--- src/rtl/rr_partition_gate.sv ---
// Round-robin partition gate.
// Accepts tuples only from channels whose tag partition field matches ID.
// Matching requesters are served round-robin into a single registered output stage.
// Non-matching channels are released so that sibling gates can take them.
// After every upstream channel reports drained, the gate enters a sticky done state.
module rr_partition_gate #(
    parameter int unsigned INPUT_SIZE = 64,
    parameter int unsigned NUM_IN     = 4,
    parameter int unsigned ID         = 0,
    parameter int unsigned SEL_LSB    = 0,
    parameter int unsigned SEL_BITS   = 1
) (
    input  logic                         clk,
    input  logic                         resetn,
    output logic [NUM_IN-1:0]            in_ready,
    input  logic [NUM_IN*INPUT_SIZE-1:0] in_data,
    input  logic [NUM_IN*32-1:0]         in_tag,
    input  logic [NUM_IN-1:0]            in_valid,
    input  logic [NUM_IN-1:0]            in_last_processed,
    input  logic [NUM_IN*64-1:0]         in_serialnum,
    input  logic [NUM_IN-1:0]            in_was_joined,
    input  logic                         ready_4_output,
    output logic [INPUT_SIZE-1:0]        out_data,
    output logic [31:0]                  out_tag,
    output logic                         out_valid,
    output logic [63:0]                  out_serialnum,
    output logic                         out_last_processed,
    output logic                         out_was_joined,
    output logic [31:0]                  out_count
);

    localparam int unsigned PtrW = (NUM_IN > 1) ? $clog2(NUM_IN) : 1;
    localparam logic [SEL_BITS-1:0] IdSel = SEL_BITS'(ID);
    localparam logic [PtrW-1:0] PtrReset = PtrW'(NUM_IN - 1);

    typedef enum logic [1:0] {
        StInit,
        StWork,
        StDone
    } state_e;

    state_e state_q, state_d;

    logic [PtrW-1:0]       rr_ptr_q, rr_ptr_d;
    logic                  out_valid_q, out_valid_d;
    logic [INPUT_SIZE-1:0] out_data_q, out_data_d;
    logic [31:0]           out_tag_q, out_tag_d;
    logic [63:0]           out_serial_q, out_serial_d;
    logic                  out_joined_q, out_joined_d;
    logic                  out_last_q, out_last_d;
    logic [31:0]           out_count_q, out_count_d;

    logic                  adv;
    logic [NUM_IN-1:0]     req;
    logic                  any_req;
    logic                  all_drained;
    logic [PtrW-1:0]       grant;
    logic [PtrW-1:0]       idx;

    logic [INPUT_SIZE-1:0] g_data;
    logic [31:0]           g_tag;
    logic [63:0]           g_serial;
    logic                  g_joined;

    // The output stage can move when it is empty or being drained downstream.
    assign adv = ready_4_output | ~out_valid_q;

    // Every channel has stopped offering tuples and has reported end of stream.
    assign all_drained = (in_valid == '0) && (&in_last_processed);

    // Per-channel request: valid tuple whose partition field selects this gate.
    always_comb begin
        req = '0;
        for (int i = 0; i < int'(NUM_IN); i++) begin
            req[i] = in_valid[i] && (in_tag[i*32 + int'(SEL_LSB) +: SEL_BITS] == IdSel);
        end
    end

    // Round-robin pick: the first requester strictly after rr_ptr, wrapping.
    // Scanning farthest-first and overwriting leaves the nearest requester as the winner.
    always_comb begin
        grant   = '0;
        any_req = 1'b0;
        idx     = '0;
        for (int unsigned k = NUM_IN; k >= 1; k--) begin
            idx = PtrW'((32'(rr_ptr_q) + k) % NUM_IN);
            if (req[idx]) begin
                grant   = idx;
                any_req = 1'b1;
            end
        end
    end

    // Select the granted channel's payload fields.
    always_comb begin
        g_data   = '0;
        g_tag    = '0;
        g_serial = '0;
        g_joined = 1'b0;
        for (int i = 0; i < int'(NUM_IN); i++) begin
            if (grant == PtrW'(i)) begin
                g_data   = in_data[i*int'(INPUT_SIZE) +: INPUT_SIZE];
                g_tag    = in_tag[i*32 +: 32];
                g_serial = in_serialnum[i*64 +: 64];
                g_joined = in_was_joined[i];
            end
        end
    end

    // State register.
    always_ff @(posedge clk or negedge resetn) begin
        if (!resetn) begin
            state_q <= StInit;
        end else begin
            state_q <= state_d;
        end
    end

    // Next state: moves only on advance cycles.
    always_comb begin
        state_d = state_q;
        if (adv) begin
            unique case (state_q)
                StInit:  state_d = StWork;
                StWork:  if (!any_req && all_drained) state_d = StDone;
                StDone:  state_d = StDone;
                default: state_d = StInit;
            endcase
        end
    end

    // Ready outputs: only losing matching requesters are back-pressured.
    always_comb begin
        in_ready = '0;
        if (resetn) begin
            for (int i = 0; i < int'(NUM_IN); i++) begin
                in_ready[i] = adv;
                if (state_q == StWork && req[i] && grant != PtrW'(i)) begin
                    in_ready[i] = 1'b0;
                end
            end
        end
    end

    // Output stage and pointer next-state: hold unless advancing.
    always_comb begin
        rr_ptr_d     = rr_ptr_q;
        out_valid_d  = out_valid_q;
        out_data_d   = out_data_q;
        out_tag_d    = out_tag_q;
        out_serial_d = out_serial_q;
        out_joined_d = out_joined_q;
        out_last_d   = out_last_q;
        out_count_d  = out_count_q;
        if (adv) begin
            unique case (state_q)
                StInit: begin
                    out_valid_d = 1'b0;
                end
                StWork: begin
                    if (any_req) begin
                        out_valid_d  = 1'b1;
                        out_data_d   = g_data;
                        out_tag_d    = g_tag;
                        out_serial_d = g_serial;
                        out_joined_d = g_joined;
                        rr_ptr_d     = grant;
                        out_count_d  = out_count_q + 32'd1;
                    end else begin
                        out_valid_d = 1'b0;
                        // End-of-stream flag is sticky until reset.
                        if (all_drained) out_last_d = 1'b1;
                    end
                end
                StDone: begin
                    out_valid_d = 1'b0;
                end
                default: begin
                    out_valid_d = 1'b0;
                end
            endcase
        end
    end

    // Output stage registers; reset discards any held tuple.
    always_ff @(posedge clk or negedge resetn) begin
        if (!resetn) begin
            rr_ptr_q     <= PtrReset;
            out_valid_q  <= 1'b0;
            out_data_q   <= '0;
            out_tag_q    <= '0;
            out_serial_q <= '0;
            out_joined_q <= 1'b0;
            out_last_q   <= 1'b0;
            out_count_q  <= '0;
        end else begin
            rr_ptr_q     <= rr_ptr_d;
            out_valid_q  <= out_valid_d;
            out_data_q   <= out_data_d;
            out_tag_q    <= out_tag_d;
            out_serial_q <= out_serial_d;
            out_joined_q <= out_joined_d;
            out_last_q   <= out_last_d;
            out_count_q  <= out_count_d;
        end
    end

    assign out_valid          = out_valid_q;
    assign out_data           = out_data_q;
    assign out_tag            = out_tag_q;
    assign out_serialnum      = out_serial_q;
    assign out_was_joined     = out_joined_q;
    assign out_last_processed = out_last_q;
    assign out_count          = out_count_q;

endmodule

--- config.mk ---
export PLATFORM = asap7
export DESIGN_NAME = rr_partition_gate
export DESIGN_NICKNAME = d
export VERILOG_FILES = /design/src/rtl/rr_partition_gate.sv
export SDC_FILE = /design/constraint.sdc
export NUM_CORES = 1
export LEC_CHECK = 0
export ABC_CLOCK_PERIOD_IN_PS = 235
export BUFFER_PORTS_ARGS = -buffer_cell BUFx2_ASAP7_75t_R
export CORE_AREA = 1 1 28.2 28.4
export CORNER = BC
export CTS_BUF_LIST = BUFx16f_ASAP7_75t_R
export DETAILED_ROUTE_END_ITERATION = 8
export DIE_AREA = 0 0 29.2 29.4
export GPL_ROUTABILITY_DRIVEN = 1
export GPL_TIMING_DRIVEN = 0
export PLACE_DENSITY = 0.61
export RECOVER_POWER = 25
export SLEW_MARGIN = 10
export SYNTH_ARGS = -nofsm -noshare
export SYNTH_HDL_FRONTEND = slang
export SYNTH_SLANG_ARGS = --single-unit
export TNS_END_PERCENT = 50
--- constraint.sdc ---
# times in ps, capacitances in fF
create_clock -name clk -period 235 [get_ports clk]
set_input_delay 35.25 -clock clk [delete_from_list [all_inputs] [get_ports clk]]
set_output_delay 35.25 -clock clk [all_outputs]
set_load 10 [all_outputs]
==> flow_summary_export.csv, run 1 <==
group,metric,value,unit
cells_and_area,drive_above_1_share,61.8,%
yosys,yosys.area.top_type,"DFFASRHQNx1",
yosys,synth_cell_types,36,
placed_design,io_buffers,853,
yosys,synth-simple-area-share,26.5,%
detailed_routing,drt-m2-wl,3740,um
yosys,synth.area.top_cells,"DFFASRHQNx1 33%, AO222x2 9.1%, OA21x2 8.8%, AND4x1 6.8%, NAND2x1 6.5%",
detailed_routing,vias_per_cell,7.52,
yosys,synth_comb_area_leader,"compound AO/OA/AOI/OAI gates",
clock_network,cts_tree,"built",
status,outcome,"complete, but fails checks",
hold_path,hold_path.class,"in -> reg",
power,powerDensity,34400,nW/um^2
clock_network,worst_skew_pair.late_latency,54,ps
yosys,yosysSeqAreaShare,33.5,%
clock_network,cts.clk_slew.worst_paths,12,ps
placed_design,hpwl,8600,um
yosys,avgSynthCellArea,0.128,um^2
die,io_pins,854,
worst_setup_path,critPathKind,"in -> out",
timing,setup_viol,210,
worst_setup_path,cp.required,200,ps
timing,final-hold-violation-count,0,
detailed_routing,finalWirelength,11200,um
detailed_routing,drt_iter0_drc,569,
yosys,synth-seq-cells,199,
yosys,synth_fa_ha_area_share,0,%
cells_and_area,diodes,0,
yosys,ys.flop_type,"DFFASRHQNx1",
timing,final.period_utilization,135,%
timing,finalCriticalPeriod,318,ps
yosys,ys_async_sr_fraction,100,%
grt,grt_pass1_vias,22500,
cells_and_area,fin_util,48.0,%
power,p_total,12200,uW
detailed_routing,ant_nets,0,
die,core_area,741,um^2
clock_network,clock_path_buffers,2,
detailed_routing,vias,26200,
cells_and_area,stdcell_area,356,um^2
clock_network,htree_levels,4,
detailed_routing,dr.pass1.iters,7,
clock_network,cts_made_buffers,17,
worst_setup_path,crit_path_end_kind,"output pin",
timing,fin_ws,-83.0,ps
cells_and_area,syn2layout_area_growth,58.0,%
yosys,ys_top_cells_by_count,"208 x INVx1, 199 x DFFASRHQNx1, 194 x OA21x2, 170 x BUFx2, 167 x NAND2x1",
clock_network,root_buffer,"BUFx16f",
worst_setup_path,crit_fanout,64,
grt,grt_max_degree,72,
yosys,synth_area,225,um^2
clock_network,numClockSinks,199,
die,die_x,29.2,um
timing,worst_slew_pin_slew,314,ps
status,violations,"negative setup slack",
die,start_util,30.4,%
detailed_routing,wl_m4,1820,um
die,die_h,29.4,um
placed_design,postPlaceCellArea,306,um^2
yosys,syn_inst,1763,
yosys,synth_most_common_cell,"INVx1",
power,max-vdd-ir-drop,17100,uV
timing,max_freq,3140,MHz
flow_run,drv_cap,0,
yosys,yosys_warnings,1,
yosys,synth-compound-area-share,28.0,%
grt,grt-ovfl-total,0,
power,p_leak,0.213,uW
die,dieArea,858,um^2
detailed_routing,maxUsedRoutingLayer,"M5",
detailed_routing,drcViolationCount,0,
die,rows,101,
detailed_routing,wl_m3,4960,um
placed_design,place_ws,-77.3,ps
grt,grtUsageTotal,14.6,%
yosys,synth_top_cell_area_share,33.5,%
cells_and_area,finalNetCount,3878,
timing,slew_violations,0,
placed_design,place.gp.congestion,0.631,
grt,grt_pass1_wl,14900,um
timing,finClkSkew,7.70,ps
worst_setup_path,crit_path_start_kind,"input pin",
timing,max-slew-margin-rel,2.00,%
detailed_routing,wire_per_inst,3.20,um
timing,rsz0062_at_grt,"true",
worst_setup_path,cp_data_arrival_time,283,ps
yosys,synth_xor_area_share,2.08,%
==> cell families (layout without fill, tap and decap cells) <==
logic type	count (synthesis)	in the layout
buffers and inverters	387	1662
DFF	199	199
other	1	199
AOI/OAI and AO/OA	501	501
xor gates and xnor gates	29	29
and+or+nand+nor	646	646
==> area by class of cell <==
class                   count  area (um^2)
inverters                 209         9.19
plain buffers             173         20.9
repair buffers           1248         97.6
well taps                 253         7.38
clock buffers              17         5.45
multi-input cells        1176          129
tie cells                 199         8.70
clock inverters            15         2.70
flip-flops and latches    199         75.4
fillers                  3825          385
==> stage by stage <==
step / instances / setup TNS, ps / hold slack, ps
4_1_cts: 3230 / -4308 / 0.141
5_1_grt: 3489 / -8266 / 4.32
2_1_floorplan: 1961 / -357 / 9.46
3_3_place_gp: 3067 / -23115 / 37.8
3_5_place_dp: 3070 / -8513 / 31.4
6_report: 3489 / -7360 / 7.62
==> registers in the layout, summed over array words and instances (netlist names) <==
name / count
out_tag: 32
out_valid: 1
out_serialnum: 64
state_q: 2
out_data: 64
out_was_joined: 1
out_last_processed: 1
rr_ptr_q: 2
out_count: 32
==> critical path, cell delays in order <==
cell     delay, ps
BUFx4           16
BUFx2           13
BUFx2           12
BUFx2           16
BUFx16f         19
BUFx16f         25
AND3x4          59
BUFx12f         15
==> final timing paths <==
kind	start	to	slack, ps	cells past startpoint
min reg2reg	out_last_processed	out_last_processed	39	1
min	ready_4_output	out_valid	8	3
max	resetn	in_ready[3]	-83	8
min in group asynchronous	resetn	out_tag[6]	34	6
max reg2reg	rr_ptr_q[0]	out_data[53]	-67	16
max in group asynchronous	resetn	out_count[28]	-10	6
==> layout by cell type, fill, tap and decap left out, drive strengths merged, types with 94 or more instances in the layout <==
cell       netlist  routed
AO222          117     117
AND4           149     149
AO21           120     120
INV            209     218
DFFASRHQN      199     199
NAND2          167     167
BUF            178    1438
OA21           194     194
AND2           140     140
TIEHI            1     199
AND3            94      94
==> report_power, final <==
| part | total [uW] | switching (uW) | internal [uW] |
|---|---|---|---|
| logic | 8360 | 4760 | 3600 |
| clock network | 1340 | 622 | 716 |
| registers | 2530 | 447 | 2090 |
==> routing by layer <==
metal	up-vias	track usage, %
M6	0	0
M1	9074	-
M5	0	5.18
M3	2786	27.1
M4	564	7.91
M7	-	0
M2	13800	31.8
==> what timing repair did <==
item | 4_1_cts | 5_1_grt
endpoints found under the setup margin | 186 | 188
resized for setup | 205 | 117
pin swaps | 42 | 96
hold endpoints to repair | 94 | 115
gates cloned | 7 | 10
hold buffers | 79 | 227
setup buffers | 43 | 30
Note: power is estimated with default switching activity, not from simulation.
==> run 2: changes to the inputs <==
--- a/config.mk
+++ b/config.mk
@@ -5,7 +5,7 @@
 export SDC_FILE = /design/constraint.sdc
 export NUM_CORES = 1
 export LEC_CHECK = 0
-export ABC_CLOCK_PERIOD_IN_PS = 235
+export ABC_CLOCK_PERIOD_IN_PS = 280
 export BUFFER_PORTS_ARGS = -buffer_cell BUFx2_ASAP7_75t_R
 export CORE_AREA = 1 1 28.2 28.4
 export CORNER = BC
==> constraint.sdc (replaced) <==
# times in ps, capacitances in fF
create_clock -name clk -period 280 [get_ports clk]
set_input_delay 42 -clock clk [delete_from_list [all_inputs] [get_ports clk]]
set_output_delay 42 -clock clk [all_outputs]
set_load 10 [all_outputs]
==> run 2 against run 1 <==
Compared with the run above:
- the flow still finishes with violations (negative setup slack)
- register-to-register slack gained 67 ps
- clock-buffer cell count is the same
- first-iteration DRC count grew 12%
- clock power shrank 16%
- clock skew shrank 2.7 ps
- largest cell class unchanged
- total power shrank 21%
- sequential share of layout area grew 2.6 points
- utilization shrank 5.3 points
- flip-flop and latch count is the same
- cell count shrank 11%
- critical path depth grew 3
- die area is the same
==> flow_summary_export.csv, run 2 (synthesis results as in run 1) <==
group,metric,value,unit
die,dieArea,858,um^2
grt,grt_pass1_wl,14400,um
detailed_routing,vias,24100,
placed_design,place.gp.congestion,0.624,
detailed_routing,wl_m3,4560,um
cells_and_area,multi_input_area,128,um^2
clock_network,numClockSinks,199,
cells_and_area,regArea,75.4,um^2
worst_setup_path,r2r_cells,11,
worst_setup_path,rrSetupSlack,-0.9,ps
grt,grt_pass1_vias,21600,
worst_setup_path,crit_path_start_kind,"register",
cells_and_area,fin_util,42.7,%
worst_setup_path,crit_path_end_kind,"output pin",
timing,final-hold-violation-count,0,
timing,finalCriticalPeriod,322,ps
detailed_routing,drcViolationCount,0,
cells_and_area,drive_above_1_share,56.8,%
worst_setup_path,reg2reg_from,"rr_ptr_q[0]",
cells_and_area,diodes,0,
clock_network,cts_tree,"built",
power,p_leak,0.178,uW
status,outcome,"complete, but fails checks",
detailed_routing,vias_per_cell,7.70,
timing,max_freq,3100,MHz
clock_network,worst_skew_pair.late_latency,53,ps
timing,final.period_utilization,115,%
placed_design,hpwl,8530,um
status,violations,"negative setup slack",
clock_network,htree_levels,4,
grt,grt-ovfl-total,0,
die,die_h,29.4,um
die,io_pins,854,
clock_network,cts.clk_slew.worst_paths,17,ps
detailed_routing,finalWirelength,10500,um
die,start_util,30.4,%
cells_and_area,fillCellCount,3941,
power,max-vdd-ir-drop,10700,uV
worst_setup_path,critPathKind,"reg -> out",
detailed_routing,dr.pass1.iters,5,
grt,grtUsageTotal,14.1,%
detailed_routing,drt_iter0_drc,636,
detailed_routing,wl_m4,1700,um
detailed_routing,wire_per_inst,3.35,um
timing,setup_tns,-155,ps
worst_setup_path,cp.required,238,ps
worst_setup_path,r2r-end,"out_serialnum[45]",
cells_and_area,layout_commonest_cell,"BUFx2",
die,die_x,29.2,um
cells_and_area,layout.cells.non_filler,3122,
flow_run,drv_cap,0,
cells_and_area,finalNetCount,3511,
clock_network,cts_made_buffers,17,
timing,setup_viol,9,
cells_and_area,syn2layout_area_growth,40.6,%
power,powerDensity,30500,nW/um^2
grt,grt_max_degree,77,
timing,rsz0062_at_grt,"true",
timing,finClkSkew,5.04,ps
cells_and_area,final_cell_mix,"981 x BUFx2, 208 x INVx1, 199 x DFFASRHQNx1, 199 x TIEHIx1, 194 x OA21x2",
placed_design,io_buffers,853,
die,rows,101,
placed_design,postPlaceCellArea,304,um^2
clock_network,root_buffer,"BUFx16f",
placed_design,dp.cells,3069,
timing,worst_slew_pin_slew,294,ps
timing,slew_violations,0,
cells_and_area,stdcell_area,317,um^2
clock_network,clock_path_buffers,2,
detailed_routing,drt-m2-wl,3520,um
hold_path,hold_path.class,"in -> async",
worst_setup_path,cp_data_arrival_time,280,ps
timing,fin_ws,-42.3,ps
die,core_area,741,um^2
timing,max-slew-margin-rel,8.26,%
detailed_routing,ant_nets,0,
worst_setup_path,crit_fanout,4,
-- run 2: cell types whose count changed in the layout (fill, tap and decap cells not counted), moves of 3 or more --
cell and change:
AND3x4 -4, BUFx12f -37, BUFx4f -3, BUFx3 -26
AND3x1 +3, BUFx2 -246, INVx5 +3, BUFx6f -53
-- run 2: what timing repair did --
| action | 4_1_cts | 5_1_grt |
|---|---|---|
| endpoints found under the setup margin | 132 | 133 |
| resized for setup | 48 | 58 |
| gates cloned | 0 | 2 |
| setup buffers | 16 | 4 |
| pin swaps | 12 | 6 |
| hold buffers | 1 | 0 |
| hold endpoints to repair | 16 | 0 |
-- run 2: power breakdown --
part | leakage, uW | switching [uW] | total, uW | internal (uW)
logic | 0.148 | 3850 | 6400 | 2550
registers | 0.0237 | 383 | 2140 | 1750
clock network | 0.00681 | 516 | 1120 | 600
-- run 2: final cells by class --
| cell class | count | area share, % |
|---|---|---|
| multi-input cells | 1176 | 40.4 |
| flip-flops and latches | 199 | 23.8 |
| tie cells | 199 | 2.75 |
| clock inverters | 15 | 0.806 |
| clock buffers | 17 | 1.72 |
| well taps | 253 | 2.33 |
| inverters | 209 | 2.90 |
| repair buffers | 878 | 20.5 |
| plain buffers | 176 | 4.76 |
-- run 2: stage by stage --
stage / hold slack, ps / setup slack [ps] / power [uW]
2_1_floorplan: 16.2 / -2.70 / 6930
3_3_place_gp: 37.5 / -234 / 8380
3_5_place_dp: 37.7 / -79.0 / 8390
4_1_cts: 2.67 / -48.8 / 9610
5_1_grt: 2.82 / -54.3 / 9910
6_report: 4.51 / -42.3 / 9650
-- run 2: worst max path at each step --
| stage | from | endpoint | slack [ps] | cells after the start |
|---|---|---|---|---|
| finish | rr_ptr_q[0] | in_ready[1] | -42 | 11 |
| global route | rr_ptr_q[0] | in_ready[2] | -54 | 11 |
| CTS | rr_ptr_q[0] | in_ready[2] | -49 | 11 |
| detailed placement | in_tag[0] | in_ready[1] | -79 | 11 |
| global placement | resetn | in_ready[3] | -234 | 3 |
| floorplan | in_tag[0] | in_ready[2] | -3 | 9 |
-- run 2: critical path: stages, from the launching register on --
cell,delay (ps)
DFFASRHQNx1,39
BUFx3,17
INVx3,5
OR3x1,21
OA21x2,15
AO221x1,22
BUFx6f,15
AND2x4,15
BUFx12f,14
OR4x1,26
AND3x2,16
BUFx6f,17
-- run 2: layer usage --
layer	share of wire, %	GRT usage, %
M2	34	30.1
M3	44	26.1
M4	16	7.93
M5	6.6	5.58
M6	0	0
M7	0	0
==> run 3: changes to the inputs <==
--- a/config.mk
+++ b/config.mk
@@ -16,6 +16,7 @@
 export GPL_TIMING_DRIVEN = 0
 export PLACE_DENSITY = 0.61
 export RECOVER_POWER = 25
+export REMOVE_ABC_BUFFERS = 1
 export SLEW_MARGIN = 10
 export SYNTH_ARGS = -nofsm -noshare
 export SYNTH_HDL_FRONTEND = slang
==> run 3 against run 2 <==
Compared with the run above:
- the flow still finishes with violations (negative setup slack)
- via count up 0.64%
- non-clock buffer count shrank 31
- cell count barely moved
- flip-flop and latch count unchanged
- die area is the same
- total power increased by 5.2%
- largest power group unchanged
==> flow_summary_export.csv, run 3 (synthesis results as in run 1) <==
group,metric,value,unit
status,outcome,"complete, but fails checks",
status,violations,"negative setup slack",
timing,fin_ws,-48.8,ps
timing,setup_tns,-324,ps
grt,grt_max_degree,79,
die,rows,101,
worst_setup_path,crit_path_end_kind,"output pin",
placed_design,hpwl,6730,um
worst_setup_path,crit_start,"rr_ptr_q[0]",
grt,grt_pass1_vias,21700,
timing,max_freq,3040,MHz
worst_setup_path,setup.worst_path.end,"in_ready[0]",
timing,final.period_utilization,117,%
cells_and_area,stdcell_area,332,um^2
worst_setup_path,reg2reg_from,"rr_ptr_q[0]",
detailed_routing,finalWirelength,10400,um
clock_network,cts_made_buffers,17,
cells_and_area,finalNetCount,3512,
cells_and_area,final_cell_mix,"849 x BUFx2, 207 x INVx1, 199 x DFFASRHQNx1, 199 x TIEHIx1, 194 x OA21x2",
power,pwr-share-seq,20.9,%
worst_setup_path,cp.required,238,ps
power,netSwitchingFraction,47.9,%
hold_path,hold_path.class,"in -> async",
cells_and_area,layout.cells.non_filler,3123,
power,comb_power_share,67.7,%
worst_setup_path,crit_path_start_kind,"register",
cells_and_area,syn2layout_area_growth,47.4,%
power,max-vdd-ir-drop,11400,uV
placed_design,postPlaceCellArea,302,um^2
flow_run,drv_cap,0,
detailed_routing,dr.pass1.iters,4,
grt,grt-ovfl-total,0,
clock_network,cts_tree,"built",
die,io_pins,854,
power,intPower,5290,uW
timing,setup_viol,57,
clock_network,clock_path_buffers,2,
grt,grt_pass1_wl,13800,um
power,p_clk_share,11.4,%
cells_and_area,fillCellCount,3812,
timing,worst_slew_pin_slew,218,ps
worst_setup_path,critPathKind,"reg -> out",
detailed_routing,vias,24200,
clock_network,numClockSinks,199,
grt,grtUsageTotal,13.2,%
clock_network,worst_skew_pair.late_latency,53,ps
placed_design,io_buffers,853,
detailed_routing,vias_per_cell,7.75,
power,powerDensity,30600,nW/um^2
placed_design,dp.cells,2934,
clock_network,root_buffer,"BUFx16f",
timing,finClkSkew,7.09,ps
placed_design,place.gp.congestion,0.619,
die,core_area,741,um^2
worst_setup_path,r2r_cells,12,
cells_and_area,diodes,0,
worst_setup_path,r2r-end,"out_data[20]",
clock_network,cts.clk_slew.worst_paths,15,ps
detailed_routing,wire_per_inst,3.33,um
die,dieArea,858,um^2
detailed_routing,ant_nets,0,
timing,slew_violations,0,
power,p_leak,0.201,uW
die,die_h,29.4,um
timing,rsz0062_at_grt,"true",
die,die_x,29.2,um
power,switching_power,4870,uW
timing,finalCriticalPeriod,329,ps
cells_and_area,layout_commonest_cell,"BUFx2",
detailed_routing,drcViolationCount,0,
clock_network,htree_levels,4,
detailed_routing,drt_iter0_drc,632,
timing,final-hold-violation-count,0,
timing,max-slew-margin-rel,31.8,%
worst_setup_path,cp_data_arrival_time,287,ps
worst_setup_path,rrSetupSlack,-8,ps
cells_and_area,drive_above_1_share,57.1,%
worst_setup_path,crit_fanout,3,
die,start_util,30.4,%
[run 3: how the worst min path moves through the flow]
stage,startpoint,endpoint,depth (start not counted)
2_1_floorplan,resetn,rr_ptr_q[0],0
3_3_place_gp,out_last_processed,out_last_processed,1
3_5_place_dp,out_last_processed,out_last_processed,1
4_1_cts,resetn,out_serialnum[38],1
5_1_grt,resetn,out_data[16],1
6_report,resetn,out_serialnum[38],1
[run 3: worst max-delay path, cell delays in order, from the launching register on]
cell and delay (ps):
DFFASRHQNx1 50, INVx2 9, OR3x1 23, OA21x2 17
AO221x2 32, BUFx16f 19, AND2x6 17, OR5x1 31
AND3x1 16, BUFx6f 17
[run 3: power groups by stage]
stage,Sequential [uW],Clock (uW),Combinational (uW)
4_1_cts,2120,1180,6550
2_1_floorplan,2130,0,5250
3_5_place_dp,2180,0,6150
6_report,2120,1160,6870
3_3_place_gp,2060,0,6170
5_1_grt,2150,1210,7050
[run 3: metrics by stage]
stage | total power (uW) | setup slack [ps] | util (%) | hold WS, ps
after floorplan | 7380 | -678 | - | 16.2
after CTS | 9860 | -55.4 | 43.6 | 0.814
after detailed placement | 8330 | -303 | 40.8 | 37.7
final | 10200 | -48.8 | 44.8 | 0.813
after global routing | 10400 | -59.2 | 44.8 | 0.699
after global placement | 8230 | -1014 | 39.2 | 37.6
[run 3: layout make-up]
class	count	area, um^2	share of cell area [%]
multi-input cells	1208	134	40.2
well taps	253	7.38	2.22
clock inverters	15	3.40	1.02
inverters	209	9.17	2.76
repair buffers	1023	88.8	26.8
flip-flops and latches	199	75.4	22.7
clock buffers	17	5.45	1.64
tie cells	199	8.70	2.62
[run 3: routing by layer]
metal  GRT usage, %  routed length, um  vias to the layer above
M5             5.16                654                        0
M2             28.1               3500                    12700
M3             23.6               4400                     2549
M7                0                  0                        -
M6                0                  0                        0
M1                -                  -                     8386
M4             8.86               1830                      527
[run 3: timing repair]
action	in CTS	in global routing
setup buffers	59	58
pin swaps	48	92
hold buffers	0	0
gates resized for setup	77	66
gates cloned	34	27
endpoints found under the setup margin	199	178
